===== src/rtl/uart_pkg.sv =====
// Shared definitions for the UART transmit arbiter: FSM state encoding and
// the default abort limit for a byte that never completes.
package uart_pkg;

  typedef enum logic [1:0] {
    ST_IDLE = 2'd0,
    ST_SEND = 2'd1,
    ST_GAP  = 2'd2
  } state_t;

  localparam int DEFAULT_TIMEOUT_CYC = 100000;

endpackage


===== src/rtl/rr_arbiter.sv =====
// Combinational round-robin picker: scans upward from the requester after
// the last one served and reports the first active request.
module rr_arbiter
  import uart_pkg::*;
#(
  parameter int NUM_REQ = 4,
  parameter int IDX_W   = $clog2(NUM_REQ)
) (
  input  logic [NUM_REQ-1:0] req_sig,
  input  logic [IDX_W-1:0]   last,
  output logic [IDX_W-1:0]   winner,
  output logic               valid
);

  logic [IDX_W-1:0] cand_s;

  // first requester found at or after last+1 (modulo NUM_REQ) wins
  always_comb begin
    winner = '0;
    valid  = 1'b0;
    cand_s = '0;
    for (int i = 1; i <= NUM_REQ; i++) begin
      cand_s = IDX_W'((int'(last) + i) % NUM_REQ);
      winner = (!valid && req_sig[cand_s]) ? cand_s : winner;
      valid  = valid | req_sig[cand_s];
    end
  end

endmodule


===== src/rtl/uart_tx_arbiter.sv =====
// Shares one UART transmitter between NUM_REQ byte sources: round-robin grant,
// one byte per grant, per-byte abort timer and a one-cycle gap between bytes.
module uart_tx_arbiter
  import uart_pkg::*;
#(
  parameter int NUM_REQ     = 4,
  parameter int TIMEOUT_CYC = DEFAULT_TIMEOUT_CYC,
  parameter int IDX_W       = $clog2(NUM_REQ),
  parameter int CNT_W       = $clog2(TIMEOUT_CYC)
) (
  input  logic                   CLK,
  input  logic                   Rstn,
  input  logic [NUM_REQ-1:0]     Req_Sig,
  input  logic [8*NUM_REQ-1:0]   Req_Data,
  output logic [NUM_REQ-1:0]     Ack_Sig,
  output logic                   Err_Sig,
  output logic                   TX_En_Sig,
  output logic [7:0]             TX_Data,
  input  logic                   TX_Done_Sig,
  output logic                   Busy_Sig,
  output logic [IDX_W-1:0]       Grant_Idx
);

  localparam logic [CNT_W-1:0] CNT_LAST = CNT_W'(TIMEOUT_CYC - 1);
  localparam logic [IDX_W-1:0] LAST_RST = IDX_W'(NUM_REQ - 1);

  state_t               state_r,   state_nx_s;
  logic                 tx_en_r,   tx_en_nx_s;
  logic [7:0]           tx_data_r, tx_data_nx_s;
  logic [IDX_W-1:0]     grant_r,   grant_nx_s;
  logic [IDX_W-1:0]     last_r,    last_nx_s;
  logic [CNT_W-1:0]     cnt_r,     cnt_nx_s;
  logic [NUM_REQ-1:0]   ack_r,     ack_nx_s;
  logic                 err_r,     err_nx_s;
  logic                 busy_r;
  logic [IDX_W-1:0]     win_s;
  logic                 win_valid_s;

  rr_arbiter #(
    .NUM_REQ (NUM_REQ),
    .IDX_W   (IDX_W)
  ) u_rr (
    .req_sig (Req_Sig),
    .last    (last_r),
    .winner  (win_s),
    .valid   (win_valid_s)
  );

  // next-state and next-output decode; Ack/Err default low so they only pulse
  always_comb begin
    state_nx_s   = state_r;
    tx_en_nx_s   = tx_en_r;
    tx_data_nx_s = tx_data_r;
    grant_nx_s   = grant_r;
    last_nx_s    = last_r;
    cnt_nx_s     = cnt_r;
    ack_nx_s     = '0;
    err_nx_s     = 1'b0;
    case (state_r)
      ST_IDLE: begin
        if (win_valid_s) begin
          state_nx_s   = ST_SEND;
          tx_en_nx_s   = 1'b1;
          tx_data_nx_s = Req_Data[{win_s, 3'b000} +: 8];
          grant_nx_s   = win_s;
          cnt_nx_s     = '0;
        end else begin
          tx_en_nx_s   = 1'b0;
        end
      end
      ST_SEND: begin
        // completion wins over a coincident timeout
        if (TX_Done_Sig) begin
          state_nx_s        = ST_GAP;
          tx_en_nx_s        = 1'b0;
          ack_nx_s[grant_r] = 1'b1;
          last_nx_s         = grant_r;
        end else if (cnt_r == CNT_LAST) begin
          state_nx_s = ST_GAP;
          tx_en_nx_s = 1'b0;
          err_nx_s   = 1'b1;
          last_nx_s  = grant_r;
        end else begin
          cnt_nx_s   = cnt_r + CNT_W'(1);
        end
      end
      ST_GAP: begin
        state_nx_s = ST_IDLE;
        tx_en_nx_s = 1'b0;
      end
      default: begin
        state_nx_s = ST_IDLE;
        tx_en_nx_s = 1'b0;
      end
    endcase
  end

  // state and output registers; reset leaves requester 0 next in line
  always_ff @(posedge CLK or negedge Rstn) begin
    if (!Rstn) begin
      state_r   <= ST_IDLE;
      tx_en_r   <= 1'b0;
      tx_data_r <= 8'h00;
      grant_r   <= '0;
      last_r    <= LAST_RST;
      cnt_r     <= '0;
      ack_r     <= '0;
      err_r     <= 1'b0;
      busy_r    <= 1'b0;
    end else begin
      state_r   <= state_nx_s;
      tx_en_r   <= tx_en_nx_s;
      tx_data_r <= tx_data_nx_s;
      grant_r   <= grant_nx_s;
      last_r    <= last_nx_s;
      cnt_r     <= cnt_nx_s;
      ack_r     <= ack_nx_s;
      err_r     <= err_nx_s;
      busy_r    <= (state_nx_s != ST_IDLE);
    end
  end

  assign TX_En_Sig = tx_en_r;
  assign TX_Data   = tx_data_r;
  assign Grant_Idx = grant_r;
  assign Ack_Sig   = ack_r;
  assign Err_Sig   = err_r;
  assign Busy_Sig  = busy_r;

endmodule

===== config.mk =====
export PLATFORM = ihp-sg13g2
export DESIGN_NAME = uart_tx_arbiter
export DESIGN_NICKNAME = d
export VERILOG_FILES = /design/src/rtl/uart_pkg.sv /design/src/rtl/rr_arbiter.sv /design/src/rtl/uart_tx_arbiter.sv
export SDC_FILE = /design/constraint.sdc
export NUM_CORES = 1
export LEC_CHECK = 0
export CORE_AREA = 20 20 112 160
export CTS_CLUSTER_DIAMETER = 80
export CTS_CLUSTER_SIZE = 7
export DETAILED_ROUTE_END_ITERATION = 10
export DIE_AREA = 0 0 132 180
export DONT_BUFFER_PORTS = 1
export PLACE_DENSITY = 0.52
export SLEW_MARGIN = 40
export SYNTH_ARGS = -nofsm -noshare
export SYNTH_HDL_FRONTEND = slang
export SYNTH_SLANG_ARGS = --single-unit

===== constraint.sdc =====
create_clock -name CLK -period 1.25 [get_ports CLK]
set_input_delay 0.125 -clock CLK [delete_from_list [all_inputs] [get_ports CLK]]
set_output_delay 0.125 -clock CLK [all_outputs]
set_load 0.01 [all_outputs]

==> impl_metrics.yaml, run 1 <==
detailed_routing:
  dr.pass1.iters: 4
  drt_wl_total_mm: 9.63
  drc: 0
  via_count: 2124
  ant_nets: 0
  via_per_inst: 6.79
  post_drt_wl_per_cell_um: 30.8
  drt_iter0_markers: 72
sta:
  holdWs_ns: 0.000824
  setup_viol: 0
  tightest_slew_ns: 0.238
  fanout_violations: 0
  clock_skew_ns: 0.00404
  rsz0062_at_grt: "no"
  drv_slew: 0
  min_period_ns: 1.17
  period_share_pct: 93.8
  fmax_mhz: 852
  slew_headroom_pct: 90.5
  fin_setup_tns_ns: 0
  hold_violations: 0
clock_network:
  clk_latency_ns: 0.22
  cts_buffers: 9
  cts_buffer_depth: 2
  cts_tree: "built"
  ctsHtreeMaxLevel: 3
  cts_sinks: 38
  clk_pin_slew_ns: 0.04
  root_buffer: "buf_4"
floorplanning:
  num_tap_cells: 0
  io_pins: 56
  die_w_um: 132
  die_y_um: 180
  initial_core_util_pct: 34.3
  core_sq_mm: 0.0125
  design.die.area_sq_mm: 0.0238
  num_rows: 36
global_routing:
  grt_pass1_wl_mm: 15.0
  grt_pass1_vias: 2164
  grt_max_degree: 39
  overflow: 0
  grt_use_total_pct: 5.79
  grt_antenna_before_repair: 0
placed_design:
  post-dp-hpwl_mm: 7.49
  dp.cells: 298
  port_buffers: 0
  place.gp.congestion: 0.542
cells_and_area:
  layout_commonest_cell: "dfrbpq_1"
  final_net_count: 352
  fin_util_pct: 37.5
  drive_above_1_share_pct: 8.31
  finalNonFillerCells: 313
  fill_cells: 835
  area_growth_pct: 9.24
  diodes: 0
  final_cell_mix: "37 x dfrbpq_1, 33 x buf_1, 32 x nand4_1"
flow_run:
  max_cap_violations: 0
pwr:
  powerDensity_mw_per_mm2: 856
  ir_drop_mv: 4.11
  power.leakage_nw: 498
  fin_total_pwr_mw: 4.00
yosys:
  ys_ff_latch: 38
  synth_area_sq_mm: 0.00428
  ys_top_cells_by_area: "dfrbpq_1 43%, nand4_1 8.1%, a221oi_1 5.8%, mux2_1 3.8%, a21o_1 3.6%"
  yosysTopAreaCell: "dfrbpq_1"
  yosys.cell_types.count: 29
  yosysSeqAreaShare_pct: 43.5
  ys.warnings.count: 1
  synth_cells: 277
  syn_area_per_cell_sq_um: 15.5
  yosys.area.top_type_share_pct: 43.5
  synthesis.nets: 316
setup_path:
  startpoint_type: "flip-flop"
  endpoint_kind: "flip-flop"
  rr_endpoint: "TX_Data[2]$_DFFE_PN0P_"
  r2r-start: "last_r[1]$_DFFE_PN1P_"
  cp.arrival_ns: 1.27
  worstRegToRegCells: 5
  r2r_slack_ns: 0.08
  crit_fanout: 8
  crit_type: "flip-flop to flip-flop"
  required_ns: 1.35
outcome:
  status: "finished clean"
min_path:
  hp-class: "input port to async pin"
synth_stat cells:
master	number
a21o_1	12
a21oi_1	7
a221oi_1	17
a22oi_1	1
and2_1	8
and3_1	9
and4_1	5
buf_1	16
buf_2	5
buf_4	1
dfrbpq_1	38
inv_1	20
mux2_1	9
nand2_1	17
nand2b_1	9
nand3_1	11
nand3b_1	1
nand4_1	32
nor2_1	20
nor2b_1	10
nor3_2	1
nor4_1	3
nor4_2	1
o21ai_1	13
or2_1	2
or3_1	1
or4_1	2
xnor2_1	2
xor2_1	4
how the worst max path moves through the flow:
| stage | start | slack [ns] | to | cells after the start |
|---|---|---|---|---|
| after floorplan | cnt_r[0]$_DFFE_PN0P_ | 0.02 | cnt_r[15]$_DFFE_PN0P_ | 6 |
| after global placement | last_r[1]$_DFFE_PN1P_ | 0.07 | TX_Data[5]$_DFFE_PN0P_ | 7 |
| after detailed placement | last_r[1]$_DFFE_PN1P_ | 0.03 | TX_Data[5]$_DFFE_PN0P_ | 7 |
| after CTS | last_r[1]$_DFFE_PN1P_ | 0.003 | TX_Data[5]$_DFFE_PN0P_ | 7 |
| after global routing | cnt_r[3]$_DFFE_PN0P_ | 0.001 | cnt_r[11]$_DFFE_PN0P_ | 6 |
| final | last_r[1]$_DFFE_PN1P_ | 0.08 | TX_Data[2]$_DFFE_PN0P_ | 5 |
registers in the layout, summed over array words and instances, names as in the netlist:
name	count
TX_En_Sig	1
state_r	2
last_r	2
Busy_Sig	1
cnt_r	17
Err_Sig	1
Ack_Sig	4
Grant_Idx	2
TX_Data	8
power breakdown:
group,switching [mW],internal [mW]
Combinational,0.695,0.509
Clock,0.272,0.268
Sequential,0.195,2.06
Total,1.16,2.84
critical path, cell delays in order, from the launching register on:
cell      delay (ns)
dfrbpq_2        0.21
mux2_1          0.20
a221oi_1        0.23
buf_2           0.19
nand4_1         0.14
nand4_1         0.07
cell type report:
cell class	count	area (sq um)	area share, %
multi-input cells	197	2140	45.8
repair buffers	47	419	8.96
flip-flops and latches	38	1860	39.9
inverters	20	109	2.33
clock buffers	9	131	2.79
clock inverters	2	10.9	0.233
metal layers:
metal   vias up  wire length [um]  GRT usage (%)  share of wire [%]
Metal5        -                 0              0                  0
Metal4        0               300         0.0778                3.1
Metal3       32              3820           8.00                 40
Metal2      978              5510           16.1                 57
Metal1     1114                 -              -                  -
metrics by stage:
step	worst slack [ns]	cell area, sq um
global placement	0.0658	4440
global route	0.00148	4680
CTS	0.00319	4600
floorplan	0.0243	4280
finish	0.0769	4680
detailed placement	0.0324	4440
what timing repair did:
item	4_1_cts	5_1_grt
setup buffers	0	1
hold buffers	1	2
resized for setup	0	8
endpoints found under the setup margin	0	18
hold endpoints to repair	2	8
cell families (layout without fill, tap and decap cells):
logic type | Yosys count | in the layout | share of synthesized area (%)
AO/OA/AOI/OAI | 50 | 50 | 13.8
XOR/XNOR | 6 | 6 | 2.03
buffers and inverters | 42 | 78 | 6.66
flip-flops | 38 | 38 | 43.5
multiplexers | 9 | 9 | 3.82
AND/OR/NAND/NOR | 132 | 132 | 30.2
Power figures use the tool's default switching activity.
==> inputs of run 2 (changes only) <==
--- a/config.mk
+++ b/config.mk
@@ -5,14 +5,15 @@
 export SDC_FILE = /design/constraint.sdc
 export NUM_CORES = 1
 export LEC_CHECK = 0
-export CORE_AREA = 20 20 112 160
+export CORE_AREA = 22 22 114 162
 export CTS_CLUSTER_DIAMETER = 80
 export CTS_CLUSTER_SIZE = 7
 export DETAILED_ROUTE_END_ITERATION = 10
-export DIE_AREA = 0 0 132 180
+export DIE_AREA = 0 0 136 184
 export DONT_BUFFER_PORTS = 1
 export PLACE_DENSITY = 0.52
 export SLEW_MARGIN = 40
 export SYNTH_ARGS = -nofsm -noshare
 export SYNTH_HDL_FRONTEND = slang
 export SYNTH_SLANG_ARGS = --single-unit
+export TNS_END_PERCENT = 20
==> run 2 against run 1 <==
Effect of this change:
- the flow now finishes with violations (hold timing)
- setup slack lost 0.014 ns
- clock power is essentially flat
- critical path depth grew 1
- design area shrank 0.16%
- sequential share of layout area grew 0.062 points
- final cell count grew 0.96%
- combinational power is essentially flat
- worst hold slack lost 0.0045 ns
- sequential power is essentially flat
- flip-flop and latch count is the same
- register-to-register slack is essentially flat
- highest routed layer is now Metal5
==> impl_metrics.yaml, run 2 (same netlist as run 1, synthesis figures left out) <==
floorplanning:
  die_w_um: 136
  design.die.area_sq_mm: 0.0250
  io_pins: 56
  initial_core_util_pct: 34.3
  die_y_um: 184
  num_tap_cells: 0
  num_rows: 36
  core_sq_mm: 0.0125
pwr:
  p_clk_share_pct: 13.6
  power.leakage_nw: 502
  p_int_mw: 2.83
  comb_power_share_pct: 29.9
  p_sw_mw: 1.17
  power_frac_seq_pct: 56.6
  ir_drop_mv: 8.17
  fin_total_pwr_mw: 4.00
  powerDensity_mw_per_mm2: 857
  switching_share_pct: 29.2
detailed_routing:
  ant_nets: 0
  drt_iter0_markers: 140
  dr.pass1.iters: 5
  wl_metal3_mm: 3.95
  dr_wl_metal4_um: 276
  wl_metal2_mm: 5.34
  via_per_inst: 6.94
  via_count: 2193
  drt_wl_total_mm: 9.57
  drc: 0
  post_drt_wl_per_cell_um: 30.3
cells_and_area:
  diodes: 0
  final_net_count: 355
  largest_reg_flops: 17
  final_cell_mix: "39 x buf_1, 37 x dfrbpq_1, 32 x nand4_1"
  fin_util_pct: 37.4
  largest_register: "cnt_r"
  drive_above_1_share_pct: 7.59
  area_growth_pct: 9.07
  layout_commonest_cell: "buf_1"
clock_network:
  root_buffer: "buf_4"
  cts_tree: "built"
  cts_buffers: 9
  cts_sinks: 38
  clk_latency_ns: 0.23
  clk_pin_slew_ns: 0.04
  ctsHtreeMaxLevel: 3
  cts_setup_buffers: 0
  cts_buffer_depth: 2
setup_path:
  rr_endpoint: "TX_Data[4]$_DFFE_PN0P_"
  worst-path-buf-inv: 1
  cp-startpoint: "last_r[1]$_DFFE_PN1P_"
  crit_path_cell_trace: "mux2_2 -> buf_2 -> and3_1 -> a221oi_1 -> a21o_1 -> nand4_1"
  startpoint_type: "flip-flop"
  crit_fanout: 8
  worstRegToRegCells: 6
  cp_top_family: "compound AO/OA/AOI/OAI gates"
  cp_slowest_cell: "dfrbpq_2"
  crit_end: "TX_Data[4]$_DFFE_PN0P_"
  r2r_slack_ns: 0.06
  required_ns: 1.35
  cp.arrival_ns: 1.29
  crit_cells: 6
  r2r-start: "last_r[1]$_DFFE_PN1P_"
  endpoint_kind: "flip-flop"
  cpPeakStageDelay_ns: 0.23
  crit_type: "flip-flop to flip-flop"
sta:
  fanout_violations: 0
  rsz0062_at_grt: "no"
  fmax_mhz: 843
  period_share_pct: 95.0
  tightest_slew_ns: 0.477
  holdWs_ns: -0.00364
  fin_setup_tns_ns: 0
  clock_skew_ns: 0.00346
  slew_headroom_pct: 81.0
  drv_slew: 0
  min_period_ns: 1.19
  hold_violations: 8
  setup_viol: 0
flow_run:
  max_cap_violations: 0
global_routing:
  grt_pass1_vias: 2195
  overflow: 0
  grt_max_degree: 39
  grt_use_total_pct: 5.61
  grt_pass1_wl_mm: 14.9
  grt_antenna_before_repair: 0
placed_design:
  place.gp.congestion: 0.561
  post-dp-hpwl_mm: 7.58
  port_buffers: 0
outcome:
  status: "finished with violations"
  violations: "hold timing"
min_path:
  hp-class: "input port to async pin"
run 2: worst min path at each step:
stage | startpoint | to | depth (start not counted)
floorplan | Rstn | Ack_Sig[0]$_DFF_PN0_ | 0
global placement | TX_Done_Sig | Ack_Sig[2]$_DFF_PN0_ | 2
detailed placement | TX_Done_Sig | Ack_Sig[2]$_DFF_PN0_ | 2
CTS | Rstn | Err_Sig$_DFF_PN0_ | 0
global route | Rstn | cnt_r[13]$_DFFE_PN0P_ | 0
finish | Rstn | Err_Sig$_DFF_PN0_ | 0
run 2: final cells by class:
class / count / area (sq um)
fill: 815 / 7810
timing repair buffer: 50 / 415
clock inverter: 2 / 10.9
clock buffer: 9 / 131
multi-input combinational: 197 / 2140
sequential: 38 / 1860
inverter: 20 / 109
run 2: timing repair:
| action | 4_1_cts | 5_1_grt |
|---|---|---|
| endpoints found under the setup margin | 0 | 9 |
| hold buffers | 1 | 0 |
| hold endpoints to repair | 2 | 0 |
| gates resized for setup | 0 | 5 |
run 2: routing by layer:
layer   global-route usage [%]  vias up  part of all wire (%)
Metal1                       -     1118                     -
Metal2                    14.8     1015                    56
Metal5                       0        -                 0.052
Metal3                    8.21       58                    41
Metal4                   0.188        2                   2.9
run 2: power by group through the flow:
| stage | sequential (mW) | clock (mW) | combinational, mW |
|---|---|---|---|
| after floorplan | 2.21 | 0 | 0.828 |
| after global placement | 2.29 | 0 | 1.18 |
| after detailed placement | 2.29 | 0 | 1.19 |
| after CTS | 2.28 | 0.561 | 1.19 |
| after global routing | 2.30 | 0.607 | 1.33 |
| final | 2.26 | 0.543 | 1.19 |
run 2: stage by stage:
step	hold slack [ns]	area (sq um)	worst slack (ns)	cells
after CTS	0.0106	4660	0.0137	316
after floorplan	0.222	4280	0.0243	277
final	-0.00364	4670	0.0631	316
after global placement	0.233	4500	0.0340	304
after detailed placement	0.234	4500	0.0296	304
after global routing	0.00574	4670	0.00103	316
==> inputs of run 3 (changes only) <==
--- a/config.mk
+++ b/config.mk
@@ -5,13 +5,14 @@
 export SDC_FILE = /design/constraint.sdc
 export NUM_CORES = 1
 export LEC_CHECK = 0
-export CORE_AREA = 22 22 114 162
+export CAP_MARGIN = 20
+export CORE_AREA = 22 22 96 135
 export CTS_CLUSTER_DIAMETER = 80
 export CTS_CLUSTER_SIZE = 7
 export DETAILED_ROUTE_END_ITERATION = 10
-export DIE_AREA = 0 0 136 184
+export DIE_AREA = 0 0 118 157
 export DONT_BUFFER_PORTS = 1
-export PLACE_DENSITY = 0.52
+export PLACE_DENSITY = 0.74
 export SLEW_MARGIN = 40
 export SYNTH_ARGS = -nofsm -noshare
 export SYNTH_HDL_FRONTEND = slang
==> run 3 against run 2 <==
Effect of this change:
- the flow still finishes with violations (hold timing)
- maximum frequency hardly changed
- combinational power barely moved
- final cell count down 3.5%
- sequential power barely moved
- die area decreased by 26%
- routed wire length down 10%
- design area decreased by 1.0%
- setup slack improved by 0.00068 ns
- utilization grew 20 points
- global-route usage is 1.1 points higher
- clock power shrank 1%
- total power down 0.32%
- critical path type unchanged
- largest power group unchanged
- highest routed layer is now Metal4
==> impl_metrics.yaml, run 3 (same netlist as run 1, synthesis figures left out) <==
setup_path:
  cpPeakStageDelay_ns: 0.21
  cp-startpoint: "cnt_r[2]$_DFFE_PN0P_"
  crit_type: "flip-flop to flip-flop"
  endpoint_kind: "flip-flop"
  cp_slowest_cell: "and4_2"
  worst-path-buf-inv: 1
  rr_endpoint: "cnt_r[14]$_DFFE_PN0P_"
  worstRegToRegCells: 6
  cp_top_family: "simple AND/OR/NAND/NOR gates"
  r2r-start: "cnt_r[2]$_DFFE_PN0P_"
  crit_fanout: 5
  required_ns: 1.35
  crit_cells: 6
  cp.arrival_ns: 1.28
  startpoint_type: "flip-flop"
  r2r_slack_ns: 0.06
  crit_path_cell_trace: "and4_2 -> and4_1 -> buf_1 -> nand4_1 -> xor2_1 -> nor2_1"
sta:
  setup_viol: 0
  clock_skew_ns: 0.00754
  fin_setup_tns_ns: 0
  fmax_mhz: 843
  hold_violations: 2
  min_period_ns: 1.19
  slew_headroom_pct: 88.2
  fanout_violations: 0
  period_share_pct: 94.9
  drv_slew: 0
  holdWs_ns: -0.000466
  tightest_slew_ns: 0.295
  rsz0062_at_grt: "no"
detailed_routing:
  dr.pass1.iters: 4
  wl_metal2_mm: 4.88
  wl_metal3_mm: 3.33
  drc: 0
  via_per_inst: 6.97
  drt_iter0_markers: 181
  dr_wl_metal4_um: 385
  drt_wl_total_mm: 8.60
  via_count: 2125
  ant_nets: 0
  post_drt_wl_per_cell_um: 28.2
floorplanning:
  die_y_um: 157
  num_tap_cells: 0
  design.die.area_sq_mm: 0.0185
  die_w_um: 118
  initial_core_util_pct: 52.8
  io_pins: 56
  core_sq_mm: 0.00810
  num_rows: 29
global_routing:
  grt_max_degree: 39
  grt_use_total_pct: 6.67
  overflow: 0
  grt_pass1_vias: 2016
  grt_pass1_wl_mm: 13.3
  grt_antenna_before_repair: 0
cells_and_area:
  layout_commonest_cell: "dfrbpq_1"
  finalNonFillerCells: 305
  final_cell_mix: "36 x dfrbpq_1, 32 x nand4_1, 24 x buf_1"
  fin_util_pct: 57.0
  fill_cells: 464
  final_net_count: 344
  diodes: 0
  drive_above_1_share_pct: 9.84
  area_growth_pct: 7.93
  postLayoutCellArea_sq_mm: 0.00462
  largest_reg_flops: 17
  largest_register: "cnt_r"
outcome:
  violations: "hold timing"
  status: "finished with violations"
placed_design:
  placed_area_sq_mm: 0.00442
  port_buffers: 0
  dp.cells: 291
  place.gp.congestion: 0.548
  post-dp-hpwl_mm: 6.87
clock_network:
  clk_pin_slew_ns: 0.05
  cts_sinks: 38
  cts_buffers: 9
  root_buffer: "buf_4"
  ctsHtreeMaxLevel: 3
  clk_latency_ns: 0.23
  cts_tree: "built"
  cts_buffer_depth: 2
pwr:
  power.leakage_nw: 234
  ir_drop_mv: 8.11
  powerDensity_mw_per_mm2: 863
min_path:
  hp-class: "input port to async pin"
flow_run:
  max_cap_violations: 0
## run 3: through the flow
stage / power (mW) / worst slack, ns
3_3_place_gp: 3.41 / 0.0667
6_report: 3.99 / 0.0638
3_5_place_dp: 3.44 / 0.0324
4_1_cts: 3.98 / 0.00981
2_1_floorplan: 3.04 / 0.0243
5_1_grt: 4.21 / 0.00297
## run 3: where the power goes
group / switching (mW) / internal [mW]
sequential: 0.207 / 2.07
clock: 0.268 / 0.268
combinational: 0.660 / 0.518
total: 1.14 / 2.85
## run 3: worst max-delay path by stage
| stage | endpoint | slack, ns |
|---|---|---|
| global placement | TX_Data[6]$_DFFE_PN0P_ | 0.07 |
| finish | cnt_r[14]$_DFFE_PN0P_ | 0.06 |
| CTS | TX_Data[6]$_DFFE_PN0P_ | 0.01 |
| detailed placement | TX_Data[6]$_DFFE_PN0P_ | 0.03 |
| floorplan | cnt_r[15]$_DFFE_PN0P_ | 0.02 |
| global route | TX_Data[3]$_DFFE_PN0P_ | 0.003 |
## run 3: timing repair
item / CTS / global route
setup buffers: 0 / 2
hold buffers: 1 / 0
endpoints found under the hold margin: 2 / 0
gates resized for setup: 0 / 8
setup endpoints to repair: 0 / 14
## run 3: routing by layer
layer   vias up  part of all wire [%]  global-route usage, %
Metal5        -                     0                      0
Metal4        0                   4.5                  0.159
Metal3       65                    39                   8.60
Metal2      965                    57                   19.5
Metal1     1095                     -                      -
## run 3: layout make-up
type	instances	area, sq um	share of cell area, %
multi-input cells	197	2140	46.4
flip-flops and latches	38	1870	40.4
repair buffers	39	359	7.78
clock buffers	9	131	2.83
inverters	20	109	2.36
clock inverters	2	10.9	0.236
## run 3: worst reg2reg max path: cells and delay by family (launching register included)
family | cells | stage delay [ns]
xor+xnor | 1 | 0.13
simple gates | 4 | 0.60
flops | 1 | 0.20
buf+inv | 1 | 0.13
